$ cat src/rtl/sum_accum_pkg.sv
// Shared definitions for the sum accumulator.
// - state_t : frame FSM state (ACCUM collects sums, HOLD presents the result)
// - N_DEF/M_DEF/W_DEF : default operand width, sums per frame, result width
package sum_accum_pkg;

  typedef enum logic {
    ACCUM = 1'b0,
    HOLD  = 1'b1
  } state_t;

  localparam int N_DEF = 4;
  localparam int M_DEF = 4;
  localparam int W_DEF = 6;

endpackage

$ cat src/rtl/sum_accum_sat_add.sv
// Combinational signed saturating adder.
// Ports:
//   a, b : signed W-bit addends
//   sum  : a+b clipped to the signed W-bit range
//   clip : 1 when the exact sum did not fit and was clipped
module sat_add
  import sum_accum_pkg::*;
#(
  parameter int W = W_DEF
) (
  input  logic signed [W-1:0] a,
  input  logic signed [W-1:0] b,
  output logic signed [W-1:0] sum,
  output logic                clip
);

  // Overflow of a W+1-bit sum of two sign-extended W-bit values shows up as
  // the top two bits disagreeing; the top bit then gives the true sign.
  function automatic logic clip_w(input logic signed [W:0] x);
    return x[W] != x[W-1];
  endfunction

  function automatic logic signed [W-1:0] sat_w(input logic signed [W:0] x);
    if (clip_w(x))
      return x[W] ? {1'b1, {(W-1){1'b0}}} : {1'b0, {(W-1){1'b1}}};
    return x[W-1:0];
  endfunction

  logic signed [W:0] wide;

  assign wide = (W+1)'(a) + (W+1)'(b);
  assign sum  = sat_w(wide);
  assign clip = clip_w(wide);

endmodule

$ cat src/rtl/sum_accum.sv
// Frame accumulator: sums M signed words from the upstream adder with
// saturation, then presents the frame result until it is handshaked.
// Ports:
//   clk, rst           : rising-edge clock, async active-high reset
//   clr                : synchronous frame abort (drops partial/pending result)
//   S, in_valid        : signed n+1-bit input word and its valid
//   in_ready           : high while collecting (ACCUM)
//   out_data, out_sat  : signed W-bit result and "clipped during frame" flag
//   out_valid          : high while the result is presented (HOLD)
//   out_ready          : downstream accepts the result
module sum_accum
  import sum_accum_pkg::*;
#(
  parameter int n = N_DEF,
  parameter int M = M_DEF,
  parameter int W = W_DEF
) (
  input  logic                clk,
  input  logic                rst,
  input  logic                clr,
  input  logic signed [n:0]   S,
  input  logic                in_valid,
  output logic                in_ready,
  output logic signed [W-1:0] out_data,
  output logic                out_sat,
  output logic                out_valid,
  input  logic                out_ready
);

  localparam int CW = $clog2(M);
  localparam logic [CW-1:0] CNT_LAST = CW'(M - 1);

  state_t              state_p1, state_nx;
  logic signed [W-1:0] acc_p1, acc_nx;
  logic [CW-1:0]       cnt_p1, cnt_nx;
  logic                sat_p1, sat_nx;

  logic signed [W-1:0] s_ext;
  logic signed [W-1:0] add_sum;
  logic                add_clip;

  assign s_ext = W'(S);

  sat_add #(.W(W)) u_sat_add (
    .a    (acc_p1),
    .b    (s_ext),
    .sum  (add_sum),
    .clip (add_clip)
  );

  always_comb begin
    state_nx = state_p1;
    acc_nx   = acc_p1;
    cnt_nx   = cnt_p1;
    sat_nx   = sat_p1;
    if (clr) begin
      // Abort wins over any transfer or handshake on the same edge.
      state_nx = ACCUM;
      acc_nx   = '0;
      cnt_nx   = '0;
      sat_nx   = 1'b0;
    end else if (state_p1 == ACCUM) begin
      if (in_valid) begin
        acc_nx = add_sum;
        sat_nx = sat_p1 | add_clip;
        if (cnt_p1 == CNT_LAST) begin
          // cnt parks at M-1 while the result is held.
          state_nx = HOLD;
        end else begin
          cnt_nx = cnt_p1 + CW'(1);
        end
      end
    end else if (out_ready) begin
      state_nx = ACCUM;
      acc_nx   = '0;
      cnt_nx   = '0;
      sat_nx   = 1'b0;
    end
  end

  // ---- stage p1: frame state register ----
  always_ff @(posedge clk or posedge rst) begin
    if (rst) begin
      state_p1 <= ACCUM;
      acc_p1   <= '0;
      cnt_p1   <= '0;
      sat_p1   <= 1'b0;
    end else begin
      state_p1 <= state_nx;
      acc_p1   <= acc_nx;
      cnt_p1   <= cnt_nx;
      sat_p1   <= sat_nx;
    end
  end

  assign in_ready  = (state_p1 == ACCUM);
  assign out_valid = (state_p1 == HOLD);
  assign out_data  = acc_p1;
  assign out_sat   = sat_p1;

endmodule

$ cat config.mk
export PLATFORM = asap7
export DESIGN_NAME = sum_accum
export DESIGN_NICKNAME = d
export VERILOG_FILES = /design/src/rtl/sum_accum_pkg.sv /design/src/rtl/sum_accum_sat_add.sv /design/src/rtl/sum_accum.sv
export SDC_FILE = /design/constraint.sdc
export NUM_CORES = 1
export LEC_CHECK = 0
export BUFFER_PORTS_ARGS = -buffer_cell BUFx2_ASAP7_75t_R
export CORE_UTILIZATION = 50
export CORNER = BC
export DETAILED_ROUTE_END_ITERATION = 8
export PLACE_DENSITY = 0.74
export SETUP_SLACK_MARGIN = 10.0
export SYNTH_ARGS = -nofsm -noshare
export SYNTH_HDL_FRONTEND = slang
export SYNTH_HIERARCHICAL = 1
export SYNTH_MINIMUM_KEEP_SIZE = 0
export SYNTH_SLANG_ARGS = --single-unit
$ cat constraint.sdc
# times in ps, capacitances in fF
create_clock -name clk -period 240 [get_ports clk]
set_clock_uncertainty 15 [all_clocks]
set_input_delay 24 -clock clk [delete_from_list [all_inputs] [get_ports clk]]
set_output_delay 24 -clock clk [all_outputs]
set_load 2 [all_outputs]
$ cat asap7_excerpts/config.mk
# Some lines of asap7/config.mk
# A value set with ?= is a default, which the design's own settings replace.
export DONT_USE_CELLS          = *x1p*_ASAP7* *xp*_ASAP7*
export DONT_USE_CELLS          += SDF* ICG*
export IO_PLACER_H             ?= M4
export IO_PLACER_V             ?= M5
export MIN_ROUTING_LAYER       ?= M2
export MIN_CLK_ROUTING_LAYER   ?= M4
export MAX_ROUTING_LAYER       ?= M7
$ cat asap7_excerpts/tech.lef
# Some lines of asap7/lef/asap7_tech_1x_201209.lef
LAYER M1
  TYPE ROUTING ;
  DIRECTION VERTICAL ;
  PITCH 0.036 ;
  WIDTH 0.018 ;
END M1
LAYER M2
  TYPE ROUTING ;
  DIRECTION HORIZONTAL ;
  WIDTH 0.018 ;
  PITCH 0.045 0.036 ;
END M2
LAYER M3
  TYPE ROUTING ;
  DIRECTION VERTICAL ;
  PITCH 0.036 ;
  WIDTH 0.018 ;
END M3
LAYER M4
  TYPE ROUTING ;
  DIRECTION HORIZONTAL ;
  PITCH 0.048 ;
  WIDTH 0.024 ;
END M4
LAYER M5
  TYPE ROUTING ;
  DIRECTION VERTICAL ;
  PITCH 0.048 ;
  WIDTH 0.024 ;
END M5
LAYER M6
  TYPE ROUTING ;
  DIRECTION HORIZONTAL ;
  PITCH 0.064 ;
  WIDTH 0.032 ;
END M6
LAYER M7
  TYPE ROUTING ;
  DIRECTION VERTICAL ;
  PITCH 0.064 ;
  WIDTH 0.032 ;
  TYPE ROUTING ;
  DIRECTION VERTICAL ;
END M7
# Some lines of asap7/lef/asap7sc7p5t_28_R_1x_220121a.lef
SITE asap7sc7p5t
  CLASS CORE ;
  SIZE 0.054 BY 0.270 ;
END asap7sc7p5t
$ cat asap7_excerpts/setRC.tcl
# Some lines of asap7/setRC.tcl
# kohm/um and fF/um, for estimates until the routed wires are extracted.
set_layer_rc -layer M2 -resistance 4.62311E-02 -capacitance 1.84542E-01
set_layer_rc -layer M3 -resistance 3.63251E-02 -capacitance 1.53955E-01
set_layer_rc -layer M4 -resistance 2.03083E-02 -capacitance 1.89434E-01
set_layer_rc -layer M5 -resistance 1.93005E-02 -capacitance 1.71593E-01
set_layer_rc -layer M6 -resistance 1.18619E-02 -capacitance 1.76146E-01
set_layer_rc -layer M7 -resistance 1.25311E-02 -capacitance 1.47030E-01
set_wire_rc -signal -resistance 3.23151E-02 -capacitance 1.73323E-01
set_wire_rc -clock -resistance 5.13971E-02 -capacitance 1.44549E-01
$ cat asap7_excerpts/cells.lib
/* Parts of the Liberty data used for synthesis and timing (excerpt, values as in the source). It
   holds, for a selection of cell families, the type with the most total area after synthesis (run
   1). It also covers part of the worst setup path after synthesis (run 1). Delay tables are given
   for some arcs of that path, cut to the rows and columns near its slews and loads. Where several
   tables fit an arc's edges, the slowest sets its delay; tables that set no delay on this path are
   left out. Units and nominal conditions, the same in each file, are given once. Other cells,
   attributes and tables are omitted. */
/* asap7/lib/NLDM/asap7sc7p5t_AO_RVT_FF_nldm_211120.lib.gz */
library (asap7sc7p5t_AO_RVT_FF_nldm_211120) {
  delay_model : table_lookup;
  capacitive_load_unit (1,ff);
  leakage_power_unit : "1pW";
  time_unit : "1ps";
  voltage_unit : "1V";
  input_threshold_pct_fall : 50;
  input_threshold_pct_rise : 50;
  nom_temperature : 0;
  nom_voltage : 0.77;
  output_threshold_pct_fall : 50;
  output_threshold_pct_rise : 50;
  slew_lower_threshold_pct_fall : 10;
  slew_lower_threshold_pct_rise : 10;
  slew_upper_threshold_pct_fall : 90;
  slew_upper_threshold_pct_rise : 90;
  operating_conditions (PVT_0P77V_0C) {
    process : 1;
    temperature : 0;
    voltage : 0.77;
  }
  lu_table_template (delay_template_7x7_x1) {
    variable_1 : input_net_transition;
    variable_2 : total_output_net_capacitance;
  }
  cell (AO21x1_ASAP7_75t_R) {
    area : 0.08748;
    leakage_power () {
      value : 82.0151;
    }
    pin (Y) {
      direction : output;
      function : "(A1 * A2) + (B)";
      timing () {
        related_pin : "A1";
        timing_sense : positive_unate;
        timing_type : combinational;
        cell_fall (delay_template_7x7_x1) {
          index_1 ("10, 20");
          index_2 ("1.44, 2.88, 5.76");
          values ( \
            "17.9323, 21.7202, 28.649", \
            "20.8265, 24.6215, 31.5558" \
          );
        }
      }
      timing () {
        related_pin : "B";
        timing_sense : positive_unate;
        timing_type : combinational;
        when : "(!A1 * A2)";
        cell_fall (delay_template_7x7_x1) {
          index_1 ("5, 10");
          index_2 ("0.72, 1.44");
          values ( \
            "14.9859, 17.1689", \
            "16.1007, 18.2854" \
          );
        }
      }
    }
    pin (A1) {
      direction : input;
      capacitance : 0.620008;
      rise_capacitance : 0.620008;
      fall_capacitance : 0.611597;
    }
    pin (A2) {
      direction : input;
      capacitance : 0.634173;
      rise_capacitance : 0.634173;
      fall_capacitance : 0.634001;
    }
    pin (B) {
      direction : input;
      capacitance : 0.634463;
      rise_capacitance : 0.626818;
      fall_capacitance : 0.634463;
    }
  }
}
/* asap7/lib/NLDM/asap7sc7p5t_INVBUF_RVT_FF_nldm_220122.lib.gz */
library (asap7sc7p5t_INVBUF_RVT_FF_nldm_211120) {
  lu_table_template (delay_template_7x7_x1) {
    variable_1 : input_net_transition;
    variable_2 : total_output_net_capacitance;
  }
  cell (INVx1_ASAP7_75t_R) {
    area : 0.04374;
    pin (Y) {
      direction : output;
      function : "!A";
      timing () {
        related_pin : "A";
        timing_sense : negative_unate;
        timing_type : combinational;
        cell_fall (delay_template_7x7_x1) {
          index_1 ("10, 20, 40, 80");
          index_2 ("1.44, 2.88, 5.76, 11.52");
          values ( \
            "7.93671, 11.3697, 17.9746, 31.2557", \
            "10.1602, 14.3589, 21.2492, 34.4354", \
            "13.0167, 18.6943, 27.2499, 40.9069", \
            "16.525, 24.021, 35.6269, 53.035" \
          );
        }
      }
    }
    pin (A) {
      direction : input;
      capacitance : 0.683716;
      rise_capacitance : 0.683678;
      fall_capacitance : 0.683716;
    }
  }
}
/* asap7/lib/NLDM/asap7sc7p5t_OA_RVT_FF_nldm_211120.lib.gz */
library (asap7sc7p5t_OA_RVT_FF_nldm_211120) {
  lu_table_template (delay_template_7x7_x1) {
    variable_1 : input_net_transition;
    variable_2 : total_output_net_capacitance;
  }
  cell (OA211x2_ASAP7_75t_R) {
    area : 0.11664;
    leakage_power () {
      value : 109.87;
    }
    pin (Y) {
      direction : output;
      function : "(A1 * B * C) + (A2 * B * C)";
      timing () {
        related_pin : "A2";
        timing_sense : positive_unate;
        timing_type : combinational;
        cell_fall (delay_template_7x7_x1) {
          index_1 ("5, 10, 20");
          index_2 ("1.44, 2.88");
          values ( \
            "22.2619, 25.0591", \
            "23.5575, 26.3436", \
            "26.6167, 29.4031" \
          );
        }
      }
    }
    pin (A1) {
      direction : input;
      capacitance : 0.541166;
      rise_capacitance : 0.536639;
      fall_capacitance : 0.541166;
    }
    pin (A2) {
      direction : input;
      capacitance : 0.570419;
      rise_capacitance : 0.570067;
      fall_capacitance : 0.570419;
    }
    pin (B) {
      direction : input;
      capacitance : 0.437017;
      rise_capacitance : 0.437017;
      fall_capacitance : 0.430291;
    }
    pin (C) {
      direction : input;
      capacitance : 0.447261;
      rise_capacitance : 0.447261;
      fall_capacitance : 0.439142;
    }
  }
}
/* asap7/lib/NLDM/asap7sc7p5t_SIMPLE_RVT_FF_nldm_211120.lib.gz */
library (asap7sc7p5t_SIMPLE_RVT_FF_nldm_250407) {
  lu_table_template (delay_template_7x7) {
    variable_1 : input_net_transition;
    variable_2 : total_output_net_capacitance;
  }
  cell (AND2x2_ASAP7_75t_R) {
    area : 0.08748;
    cell_leakage_power : 91.3895;
    leakage_power () {
      value : 91.3895;
    }
    pin (Y) {
      direction : output;
      function : "(A * B)";
      timing () {
        related_pin : "A";
        timing_sense : positive_unate;
        timing_type : combinational;
        cell_fall (delay_template_7x7) {
          index_1 ("5, 10, 20, 40");
          index_2 ("1.44, 2.88");
          values ( \
            "14.7889, 17.0451", \
            "16.4898, 18.7461", \
            "19.8157, 22.0731", \
            "25.0816, 27.4386" \
          );
        }
      }
    }
    pin (A) {
      direction : input;
      capacitance : 0.565527;
      rise_capacitance : 0.565527;
      fall_capacitance : 0.554236;
    }
    pin (B) {
      direction : input;
      capacitance : 0.577011;
      rise_capacitance : 0.576139;
      fall_capacitance : 0.577011;
    }
  }
  cell (FAx1_ASAP7_75t_R) {
    area : 0.20412;
    pin (CON) {
      direction : output;
      function : "(!A * !B) + (!A * !CI) + (!B * !CI)";
      timing () {
        related_pin : "CI";
        timing_sense : negative_unate;
        timing_type : combinational;
        when : "(!A * B)";
        cell_rise (delay_template_7x7) {
          index_1 ("5, 10");
          index_2 ("0.72, 1.44, 2.88");
          values ( \
            "13.4748, 17.357, 24.9282", \
            "14.9002, 18.8075, 26.4331" \
          );
        }
      }
    }
    pin (SN) {
      direction : output;
      function : "(A * B * !CI) + (A * !B * CI) + (!A * B * CI) + (!A * !B * !CI)";
    }
    pin (A) {
      direction : input;
      capacitance : 2.04328;
      rise_capacitance : 2.04328;
      fall_capacitance : 2.0414;
    }
    pin (B) {
      direction : input;
      capacitance : 2.24198;
      rise_capacitance : 2.23871;
      fall_capacitance : 2.24198;
    }
    pin (CI) {
      direction : input;
      capacitance : 1.65129;
      rise_capacitance : 1.64904;
      fall_capacitance : 1.65129;
    }
  }
  cell (XOR2x2_ASAP7_75t_R) {
    area : 0.16038;
    cell_leakage_power : 157.72;
    leakage_power () {
      value : 157.72;
    }
    pin (Y) {
      direction : output;
      function : "(A * !B) + (!A * B)";
    }
    pin (A) {
      direction : input;
      capacitance : 0.995826;
      rise_capacitance : 0.918719;
      fall_capacitance : 0.995826;
    }
    pin (B) {
      direction : input;
      capacitance : 1.08174;
      rise_capacitance : 1.08174;
      fall_capacitance : 1.0752;
    }
  }
}
/* asap7/lib/NLDM/asap7sc7p5t_SEQ_RVT_FF_nldm_220123.lib */
library (asap7sc7p5t_SEQ_RVT_FF_nldm_220123) {
  lu_table_template (delay_template_7x7) {
    variable_1 : input_net_transition;
    variable_2 : total_output_net_capacitance;
  }
  cell (DFFASRHQNx1_ASAP7_75t_R) {
    area : 0.37908;
    leakage_power () {
      value : 190.671;
    }
    pin (QN) {
      direction : output;
      function : "IQN";
      timing () {
        related_pin : "CLK";
        timing_sense : non_unate;
        timing_type : rising_edge;
        cell_rise (delay_template_7x7) {
          index_1 ("5, 10");
          index_2 ("1.44, 2.88, 5.76");
          values ( \
            "40.4758, 46.3054, 55.9834", \
            "42.001, 47.8334, 57.5094" \
          );
        }
      }
    }
    pin (CLK) {
      direction : input;
      capacitance : 0.503152;
      rise_capacitance : 0.503152;
      fall_capacitance : 0.502958;
    }
    pin (D) {
      direction : input;
      capacitance : 0.623429;
      rise_capacitance : 0.623429;
      fall_capacitance : 0.620511;
    }
    pin (RESETN) {
      direction : input;
      capacitance : 0.802909;
      rise_capacitance : 0.802909;
      fall_capacitance : 0.800303;
    }
    pin (SETN) {
      direction : input;
      capacitance : 1.16446;
      rise_capacitance : 1.16211;
      fall_capacitance : 1.16446;
    }
    ff (IQN,IQNN) {
      clear : "!SETN";
      clocked_on : "CLK";
      next_state : "!D";
      preset : "!RESETN";
    }
  }
}
**The excerpt's cells in the synthesized netlist (run 1)**

Instances and area:

| cell type | number | total area (µm²) |
|---|---|---|
| DFFASRHQNx1 | 10 | 3.791 |
| OA211x2 | 10 | 1.166 |
| AND2x2 | 10 | 0.875 |
| AO21x1 | 10 | 0.875 |
| XOR2x2 | 5 | 0.802 |
| INVx1 | 12 | 0.525 |
| FAx1 | 1 | 0.204 |
| other types (24) | 48 | 5.453 |
| all cells | 106 | 13.691 |

**Slew, load and delay along the worst setup path after synthesis (run 1)**

OpenSTA, ideal clock, no wires.

- Path type: register to register
- Clock arrival at the launching flip-flop: 0.0 ps

Arcs:

| cell type | arc | edge in and out | input transition (ps) | fanout | load capacitance (fF) | cell delay (ps) |
|---|---|---|---|---|---|---|
| DFFASRHQNx1 | CLK->QN | rise->rise | 0.0 | 2 | 1.92 | 40.9 |
| INVx1 | A->Y | rise->fall | 21.5 | 5 | 4.59 | 18.8 |
| AND2x2 | A->Y | fall->fall | 26.2 | 1 | 1.65 | 21.8 |
| FAx1 | CI->CON | fall->rise | 8.2 | 1 | 0.68 | 14.2 |
| INVx1 | A->Y | rise->fall | 27.5 | 2 | 1.69 | 12.1 |
| AO21x1 | A1->Y | fall->fall | 14.7 | 2 | 1.61 | 19.8 |
| AO221x1 | B2->Y | fall->fall | 11.4 | 2 | 1.48 | 23.9 |
| OA211x2 | B->Y | fall->fall | 12.7 | 6 | 3.75 | 32.3 |
| AO21x2 | B->Y | fall->fall | 17.0 | 1 | 0.55 | 19.4 |
| AND2x2 | A->Y | fall->fall | 6.1 | 1 | 0.63 | 13.9 |
| AO21x1 | B->Y | fall->fall | 5.4 | 1 | 0.57 | 14.6 |
| OA211x2 | A2->Y | fall->fall | 7.2 | 1 | 0.62 | 21.2 |

- Arrival: 252.8 ps
- Required time: 219.1 ps
- Path slack: -33.7 ps

==> impl_metrics.csv, run 1 <==
group,metric,value,unit
status,status,"finished, violations left",
status,violations,"setup timing",
placement,postPlaceCellArea,17.7,sq um
synth,synth_simple_gate_area_share,17.1,%
grt,use_m3,14.2,%
routing,wl_per_cell,1.38,um
cells_and_area,fill_cells,183,
power,clockPowerShare,20.0,%
grt,grt_pass1_wl,462,um
grt,top_usage_layer,"M2",
clock_network,cts_root_buf,"BUFx2",
routing,num_vias,1162,
synth,ys.warnings.count,33,
power,pwr-share-seq,20.7,%
floorplanning,fp.dieW,7.23,um
clock_network,cts_htree_levels,1,
setup_path,crit_end,"out_data[0]",
synth,ys_seq_elements,10,
synth,synth_top_area_cell,"DFFASRHQNx1",
setup_path,worstPathRequired,251,ps
synth,synth_comb_area_leader,"compound AO/OA/AOI/OAI gates",
power,pwr-share-comb,59.3,%
sta,slew_headroom,80.9,%
sta,hold_violations,0,
cells_and_area,drive_above_1_share,58.6,%
synth,yosysUniqueCellTypes,31,
cells_and_area,layout_commonest_cell,"BUFx2",
routing,drt_first_iter_violations,50,
cells_and_area,final_cell_area,18.6,sq um
placement,dp_slack,-19.9,ps
cells_and_area,syn_to_final_growth,35.8,%
setup_path,reg2reg_to,"out_data[0]",
power,ir_drop,6.15,mV
synth,synth_xor_area_share,9.37,%
setup_path,worstPathMaxFanout,6,
power,leakagePower,0.0116,uW
clock_network,cts_sinks,10,
floorplanning,start_util,51.5,%
cells_and_area,mostFrequentLayoutCells,"BUFx2 (24), BUFx3 (20)",
placement,dp.cells,185,
routing,dr.pass1.iters,2,
floorplanning,rows,19,
floorplanning,die_area,52.3,sq um
sta,fin_setup_tns,-90.2,ps
placement,gp_congestion,0.488,
synth,synthAdderAreaFrac,2.45,%
grt,track_usage,6.97,%
sta,fin_crit_sh,108,%
cells_and_area,post-route-util,69.9,%
grt,first_global_vias,1138,
clock_network,clk_latency,30,ps
setup_path,critPathCaptureType,"register",
routing,ant_nets,0,
routing,route.detailed.drc,0,
grt,grt_max_degree,18,
power,p_switching,97.4,uW
placement,dpl.hpwl,208,um
cells_and_area,n_antenna_cell,0,
setup_path,rrSetupSlack,-19,ps
clock_network,clk_pin_slew,16,ps
power,power.internal,192,uW
routing,routed_via_density,5.96,
grt,grt-ovfl-total,0,
flow_run,cap_violations,0,
floorplanning,io_pins,19,
synth,yosysTopAreaCellShare,27.7,%
power,p_per_area,15600,nW/um^2
cells_and_area,seqCellArea,3.79,sq um
setup_path,arrival,270,ps
worst_hold_path,hp-class,"input pin to asynchronous set/reset pin",
sta,finalSetupViolations,5,
sta,final_max_slew_viol_count,0,
floorplanning,core,26.6,sq um
sta,setup_ws,-19.3,ps
cells_and_area,fin_cells,195,
synth,synth_area,13.7,sq um
setup_path,cp-start-kind,"register",
sta,layout_min_cycle_time,259,ps
cells_and_area,nNetsFinal,169,
clock_network,cts_buffers,3,
routing,totalWireLength,270,um
placement,port-buffer-count,18,
grt,gr-usage-m4,3.41,%
floorplanning,die_y,7.23,um
synth,synthCells,106,
setup_path,worstRegToRegCells,11,
synth,avgSynthCellArea,0.129,sq um
synth,ys_seq_area_share,27.7,%
clock_network,cts_buffer_depth,2,
setup_path,r2r-start,"out_data[0]",
cells_and_area,multi_input_area,8.85,sq um
sta,rsz0062_at_grt,"yes",
synth,synth_compound_area_share,35.3,%
sta,fmax,3860,MHz
setup_path,crit_type,"register to register",
setup_path,crit_start,"out_data[0]",
synth,ys_top_cells_by_area,"DFFASRHQNx1 (28%), OA211x2 (8.5%), OAI21x1 (6.8%)",
power,switching_share,33.6,%
grt,grtUsagem2,15.0,%
sta,worstMarginPinSlew,61.2,ps
clock_network,tritoncts,"done",
-- through the flow --
step                      total power, uW  hold WS [ps]
after CTS                             289          3.05
after detailed placement              228          18.0
after global placement                226          17.3
after global routing                  298          3.45
final                                 289          1.90
after floorplan                       183          3.03
-- synthesized netlist by cell type, drive strengths merged --
cell and instances:
AND2 10, AND3 3, AND4 1, AO21 16, AO211 1, AO22 1
AO221 1, AOI21 3, AOI211 1, BUF 3, DFFASRHQN 10, FA 1
INV 14, MAJ 1, NAND2 2, NOR2 1, NOR3 1, OA21 2
OA211 10, OAI21 8, OR2 5, OR3 1, OR4 1, TIEHI 1
XNOR2 3, XOR2 5
-- kinds of logic (layout without fill, tap and decap cells) --
family / count (synthesis) / after routing
and+or+nand+nor: 25 / 25
other: 1 / 10
xor gates and xnor gates: 8 / 8
adders and majority gates: 2 / 2
buffers and inverters: 17 / 59
DFF: 10 / 10
AOI/OAI and AO/OA: 43 / 43
-- power by group through the flow --
stage	sequential, uW	combinational, uW	clock (uW)
2_1_floorplan	60.8	122	0
6_report	59.9	172	58.0
5_1_grt	60.3	178	59.7
3_5_place_dp	60.8	167	0
4_1_cts	59.9	171	58.2
3_3_place_gp	60.6	166	0
-- how the worst min path moves through the flow --
stage          startpoint          end  slack [ps]  depth (start not counted)
2_1_floorplan         clr    out_valid           3                          1
3_3_place_gp          clr    out_valid          17                          2
3_5_place_dp          clr    out_valid          18                          2
4_1_cts               rst  out_data[4]           3                          3
5_1_grt               rst  out_data[5]           3                          3
6_report              rst  out_data[5]           2                          3
-- per-layer routing --
| metal | part of all wire (%) | wire [um] | up-vias |
|---|---|---|---|
| M7 | 0 | 0 | - |
| M6 | 0 | 0 | 0 |
| M5 | 3.0 | 8 | 0 |
| M4 | 8.5 | 23 | 12 |
| M3 | 50 | 136 | 47 |
| M2 | 37 | 101 | 646 |
| M1 | - | - | 457 |
-- state kept, by name, indices dropped and copies added, names as in the netlist --
| name | flops |
|---|---|
| cnt_p1 | 2 |
| out_valid | 1 |
| out_sat | 1 |
| out_data | 6 |
-- area by class of cell --
cell class	instances	area share, %
multi-input cells	78	47.6
clock buffers	4	2.12
repair buffers	41	17.6
well taps	38	5.96
flip-flops and latches	10	20.4
inverters	14	3.92
tie cells	10	2.35
-- worst max-delay path, stage by stage, from the launching register on --
cell and delay, ps:
DFFASRHQNx1 45, INVx2 9, AND2x4 15, FAx1 14
INVx1 11, AO21x1 18, AO221x1 22, OA211x2 33
AO21x2 20, AND2x2 14, AO21x1 16, OA211x2 22
-- timing repair --
action | in CTS | in global routing
pin swaps | 2 | 2
hold buffers | 3 | 0
gates resized for setup | 1 | 0
endpoints found under the hold margin | 12 | 0
endpoints found under the setup margin | 6 | 7
setup buffers | 2 | 1
Power figures use the tool's default switching activity.
==> inputs of run 2 (changes only) <==
Settings changed: ABC_AREA set to 1, CORE_UTILIZATION 50 to 51.
==> impl_metrics.csv, run 2 <==
group,metric,value,unit
status,status,"finished clean",
placement,port-buffer-count,18,
grt,grtUsagem2,12.5,%
floorplanning,die_area,55.7,sq um
synth,synthTopCellsByCount,"NAND2x1 (20), OAI21x1 (17), INVx1 (16)",
clock_network,cts_sinks,10,
grt,grt_max_degree,11,
setup_path,crit_top_cell,"OAI21x1",
sta,fmax,4510,MHz
setup_path,rrSetupSlack,18,ps
routing,drt_first_iter_violations,19,
setup_path,path_buf_inv,4,
synth,yosysTopAreaCellShare,24.9,%
synth,ys_seq_elements,10,
placement,postPlaceCellArea,18.0,sq um
setup_path,arrival,221,ps
synth,yosysMostFrequentCell,"NAND2x1",
setup_path,critPathCaptureType,"register",
sta,hold_violations,0,
synth,avgSynthCellArea,0.128,sq um
synth,async_reset_ff_share,100,%
floorplanning,fp.dieW,7.47,um
setup_path,crit_start,"out_data[4]",
synth,synthCells,119,
cells_and_area,fill_cells,157,
setup_path,cp_num_cells,11,
setup_path,r2r-start,"out_data[4]",
sta,worstMarginPinSlew,79.6,ps
cells_and_area,drive_above_1_share,38.4,%
synth,ys_top_cells_by_area,"DFFASRHQNx1 (25%), OAI21x1 (13%), NAND2x1 (11%)",
grt,track_usage,5.47,%
floorplanning,core,27.7,sq um
sta,finalSetupViolations,0,
grt,first_global_vias,1054,
clock_network,cts_root_buf,"BUFx2",
floorplanning,die_y,7.47,um
floorplanning,io_pins,19,
synth,synth_xor_area_share,7.46,%
cells_and_area,nNetsFinal,171,
synth,synthAdderAreaFrac,1.34,%
routing,routed_via_density,5.30,
power,ir_drop,7.38,mV
cells_and_area,n_antenna_cell,0,
power,power,340,uW
setup_path,crit_end,"out_data[0]",
grt,grt-ovfl-total,0,
synth,synth_area,15.2,sq um
worst_hold_path,hp-class,"input pin to asynchronous set/reset pin",
setup_path,worstRegToRegCells,11,
clock_network,cts_buffers,3,
clock_network,cts_buffer_depth,2,
routing,route.detailed.drc,0,
setup_path,worstPathMaxFanout,6,
synth,synth_simple_gate_area_share,35.3,%
setup_path,reg2reg_to,"out_data[0]",
synth,synth_comb_area_leader,"simple AND/OR/NAND/NOR gates",
synth,synth_ff_type,"DFFASRHQNx1",
setup_path,slowest_delay,46,ps
cells_and_area,largest_reg_flops,6,
clock_network,clk_latency,29,ps
sta,final_max_slew_viol_count,0,
setup_path,crit_chain,"INVx1 -> AND2x4 -> INVx4 -> AOI21x1 -> INVx2 -> OAI21x1 -> XNOR2x1 -> BUFx3 -> OAI21x1 -> NAND2x1 -> OAI21x1",
grt,top_usage_layer,"M2",
power,p_per_area,17800,nW/um^2
placement,dp.cells,185,
synth,synth_compound_area_share,21.1,%
setup_path,cp_top_family,"buffers and inverters",
flow_run,cap_violations,0,
synth,ys.warnings.count,33,
cells_and_area,mostFrequentLayoutCells,"BUFx2 (23), NAND2x1 (20), OAI21x1 (17), INVx1 (13)",
grt,gr-usage-m4,2.25,%
setup_path,cp-start-kind,"register",
routing,wl_per_cell,1.19,um
sta,rsz0062_at_grt,"no",
grt,use_m3,10.2,%
routing,num_vias,1045,
clock_network,cts_htree_levels,1,
routing,totalWireLength,235,um
power,leakagePower,0.0108,uW
placement,dpl.hpwl,203,um
floorplanning,rows,19,
setup_path,crit_type,"register to register",
sta,layout_min_cycle_time,222,ps
cells_and_area,layout_commonest_cell,"BUFx2",
setup_path,worst_path_max_delay_cell,"DFFASRHQNx1",
sta,fin_setup_tns,0,ps
cells_and_area,final_cell_area,19.1,sq um
sta,fin_crit_sh,92.4,%
cells_and_area,syn_to_final_growth,25.6,%
cells_and_area,fin_cells,197,
synth,yosysUniqueCellTypes,27,
placement,gp_congestion,0.487,
floorplanning,start_util,55.0,%
setup_path,worstPathRequired,240,ps
clock_network,tritoncts,"done",
routing,dr.pass1.iters,2,
grt,grt_pass1_wl,417,um
routing,ant_nets,0,
clock_network,clk_pin_slew,14,ps
sta,slew_headroom,75.1,%
synth,ys_seq_area_share,24.9,%
synth,synth_top_area_cell,"DFFASRHQNx1",
-- run 2: changes by cell type after synthesis, sizes merged, moves of 2 or more --
cell	delta
OR2	-5
AO21	-14
AND2	-6
OA211	-10
NAND2	+21
AOI21	+4
NAND3	+4
OAI21	+9
INV	+8
AND3	-3
NOR3	+2
NOR2	+12
-- run 2: how the worst min path moves through the flow --
stage	startpoint	end	slack [ps]	cells past startpoint
2_1_floorplan	rst	cnt_p1[0]	7	1
3_3_place_gp	rst	cnt_p1[1]	22	2
3_5_place_dp	rst	out_valid	22	2
4_1_cts	out_ready	cnt_p1[1]	0.5	3
5_1_grt	rst	out_valid	3	3
6_report	rst	cnt_p1[1]	3	3
-- run 2: kinds of logic (layout without fill, tap and decap cells) --
kind of cell             count (synthesis)  in the layout
AND/OR/NAND/NOR                         48             48
other                                    1             10
adder cells (fa/ha/maj)                  1              1
buffers and inverters                   24             55
AO/OA/AOI/OAI                           28             28
XOR/XNOR                                 7              7
flip-flops                              10             10
-- run 2: layout make-up --
cell class	count	area [sq um]	share of cell area [%]
tap	38	1.11	5.79
inverter	22	1.21	6.33
timing repair buffer	29	2.25	11.7
sequential	10	3.79	19.8
multi-input combinational	84	9.94	52.0
tie	10	0.437	2.29
clock buffer	4	0.394	2.06
-- run 2: metal layers --
layer	wire, um	vias up
M7	0	-
M6	0	0
M5	12	0
M4	17	16
M3	107	49
M2	97	546
M1	-	434
-- run 2: power breakdown --
| part | total [uW] | switching, uW | leakage, uW | internal (uW) |
|---|---|---|---|---|
| Combinational | 204 | 113 | 0.00939 | 91.1 |
| Clock | 56.2 | 20.9 | 0.000283 | 35.3 |
| Sequential | 79.5 | 13.7 | 0.00108 | 65.8 |
-- run 2: what timing repair did --
action,CTS,global route
endpoints found under the setup margin,3,5
gates resized for setup,1,2
hold endpoints to repair,10,1
pin swaps,0,2
hold buffers,1,1
setup buffers,0,6
-- run 2: stage by stage --
stage | util, % | setup slack [ps] | hold slack (ps)
4_1_cts | 66.8 | 14.0 | 0.457
6_report | 69.1 | 18.3 | 2.91
5_1_grt | 69.1 | 11.6 | 2.66
3_5_place_dp | 65.1 | 11.2 | 22.3
3_3_place_gp | 65.1 | 12.2 | 22.0
2_1_floorplan | - | 10.2 | 7.10
-- run 2: worst min-delay path, cell delays in order --
cell,delay [ps]
BUFx2,10
BUFx2,12
INVx1,25
==> inputs of run 3 (changes only) <==
Settings changed: CORE_UTILIZATION 51 to 50, SYNTH_HIERARCHICAL 1 to not set, SYNTH_MINIMUM_KEEP_SIZE 0 to not set.
==> impl_metrics.csv, run 3 <==
group,metric,value,unit
clock_network,cts_sinks,10,
placement,port-buffer-count,18,
power,switching_share,47.5,%
sta,fin_crit_sh,90.5,%
floorplanning,die_y,7.19,um
clock_network,clk_pin_slew,16,ps
clock_network,cts_root_buf,"BUFx2",
clock_network,postCtsSetupRepairBufs,0,
routing,route.detailed.drc,0,
synth,synthTopCellsByCount,"INVx1 (18), AOI21x1 (14), NOR2x1 (12)",
cells_and_area,layout_commonest_cell,"BUFx2",
clock_network,tritoncts,"done",
synth,ys_seq_area_share,28.1,%
synth,avgSynthCellArea,0.120,sq um
cells_and_area,largest_reg_flops,6,
setup_path,worstPathMaxFanout,4,
placement,dp_slack,27.8,ps
power,p_switching,211,uW
placement,gp_congestion,0.484,
synth,yosysTopAreaCellShare,28.1,%
synth,yosysMostFrequentCell,"INVx1",
sta,setup_ws,22.7,ps
sta,hold_violations,0,
cells_and_area,post-route-util,67.3,%
floorplanning,die_area,51.7,sq um
synth,yosysUniqueCellTypes,23,
grt,grt_max_degree,11,
setup_path,arrival,218,ps
sta,fin_setup_tns,0,ps
clock_network,cts_buffers,3,
floorplanning,io_pins,19,
synth,synth_top_area_cell,"DFFASRHQNx1",
clock_network,cts_buffer_depth,2,
placement,dpl.hpwl,215,um
clock_network,clk_latency,30,ps
sta,worstMarginPinSlew,62.3,ps
floorplanning,core,24.9,sq um
sta,layout_min_cycle_time,217,ps
cells_and_area,syn_to_final_growth,24.4,%
clock_network,cts_htree_levels,1,
worst_hold_path,hp-class,"input pin to asynchronous set/reset pin",
power,ir_drop,8.74,mV
setup_path,critPathCaptureType,"register",
setup_path,r2r-start,"out_data[0]",
power,pwr-share-comb,62.7,%
setup_path,crit_type,"register to register",
power,leakagePower,0.00849,uW
sta,final_max_slew_viol_count,0,
setup_path,path_buf_inv,3,
synth,ys_top_cells_by_area,"DFFASRHQNx1 (28%), AOI21x1 (12%), NOR2x1 (7.8%)",
routing,dr.pass1.iters,2,
setup_path,cp_top_family,"flip-flops",
sta,slew_headroom,80.5,%
flow_run,cap_violations,0,
power,p_per_area,26500,nW/um^2
cells_and_area,fin_cells,181,
power,pwr-share-seq,24.1,%
routing,ant_nets,0,
clock_network,ctsHoldBuffers,2,
power,power.internal,234,uW
clock_network,cts_resized,0,
routing,wl_per_cell,1.36,um
routing,totalWireLength,247,um
routing,routed_via_density,5.42,
cells_and_area,mostFrequentLayoutCells,"BUFx2 (23), INVx1 (18), AOI21x1 (14), NOR2x1 (12)",
grt,track_usage,6.43,%
setup_path,slowest_delay,52,ps
synth,synth_ff_type,"DFFASRHQNx1",
routing,drt_first_iter_violations,27,
placement,dp.cells,175,
grt,grt-ovfl-total,0,
sta,whs,2.56,ps
floorplanning,start_util,54.1,%
synth,ys_seq_elements,10,
cells_and_area,nNetsFinal,157,
floorplanning,rows,18,
setup_path,reg2reg_to,"out_data[1]",
setup_path,rrSetupSlack,23,ps
sta,fmax,4600,MHz
setup_path,worstPathRequired,241,ps
synth,synth_area,13.5,sq um
cells_and_area,n_antenna_cell,0,
setup_path,cp-start-kind,"register",
synth,async_reset_ff_share,100,%
routing,num_vias,981,
sta,finalSetupViolations,0,
grt,first_global_vias,1011,
setup_path,worstRegToRegCells,9,
power,clockPowerShare,13.2,%
grt,grt_pass1_wl,417,um
setup_path,worst_path_max_delay_cell,"DFFASRHQNx1",
synth,ys.warnings.count,1,
floorplanning,fp.dieW,7.19,um
status,status,"finished clean",
synth,synthCells,112,
sta,rsz0062_at_grt,"no",
cells_and_area,drive_above_1_share,34.5,%
setup_path,crit_chain,"INVx3 -> NAND2x2 -> FAx1 -> INVx1 -> NOR3x1 -> OAI21x1 -> INVx1 -> AOI21x1 -> OAI21x1",
==> run 3: cell types whose count changed in the layout (fill, tap and decap cells not counted), sizes merged, moves of 2 or more <==
cell	change
AND2	-2
XOR2	-2
NAND3	-4
XNOR2	+2
AOI21	+7
AND3	+3
BUF	-9
OAI21	-10
NAND2	-9
AO21	+2
INV	+7
==> run 3: cell type report <==
type,instances,area [sq um]
clock buffers,4,0.394
fillers,153,8.15
inverters,29,1.44
multi-input cells,72,8.21
flip-flops and latches,10,3.79
well taps,36,1.05
tie cells,10,0.437
repair buffers,20,1.46
==> run 3: worst max-delay path by stage <==
stage / slack, ps / depth (start not counted) / to / start
2_1_floorplan: 41 / 9 / out_data[1] / out_data[0]
6_report: 23 / 9 / out_data[1] / out_data[0]
4_1_cts: 24 / 9 / out_sat / out_data[0]
5_1_grt: 14 / 9 / out_data[1] / out_data[0]
3_3_place_gp: 29 / 9 / out_sat / out_data[0]
3_5_place_dp: 28 / 9 / out_sat / out_data[0]
==> run 3: power by group through the flow <==
stage | clock [uW] | combinational [uW] | sequential, uW
2_1_floorplan | 0 | 238 | 107
3_3_place_gp | 0 | 277 | 108
3_5_place_dp | 0 | 280 | 109
4_1_cts | 58.8 | 281 | 107
5_1_grt | 61.3 | 293 | 109
6_report | 58.8 | 279 | 107
==> run 3: metal layers <==
layer	global-route usage, %	up-vias	routed length (um)
M7	0	-	0
M2	13.8	523	94
M3	13.2	49	122
M4	2.38	12	20
M1	-	397	-
M6	0	0	0
M5	1.93	0	9
==> run 3: worst reg2reg max path: cells and delay by family (launching register included) <==
kind | cells | stage delay, ps
AOI/OAI and AO/OA | 3 | 36
adders and majority gates | 1 | 26
buffers and inverters | 3 | 52
DFF | 1 | 52
and+or+nand+nor | 2 | 24
==> run 3: kinds of logic (layout without fill, tap and decap cells) <==
group                      Yosys count  after routing  share of synthesized area, %
and+or+nand+nor                     33             33                          24.2
AOI/OAI and AO/OA                   31             31                          26.6
buffers and inverters               29             53                          10.7
DFF                                 10             10                          28.1
xor gates and xnor gates             7              7                          8.54
adders and majority gates            1              1                          1.51
other                                1             10                         0.324
==> run 3: through the flow <==
step,power (uW),cell area [sq um]
floorplan,344,13.9
global placement,385,16.2
detailed placement,388,16.2
CTS,447,16.8
global route,463,16.8
finish,445,16.8
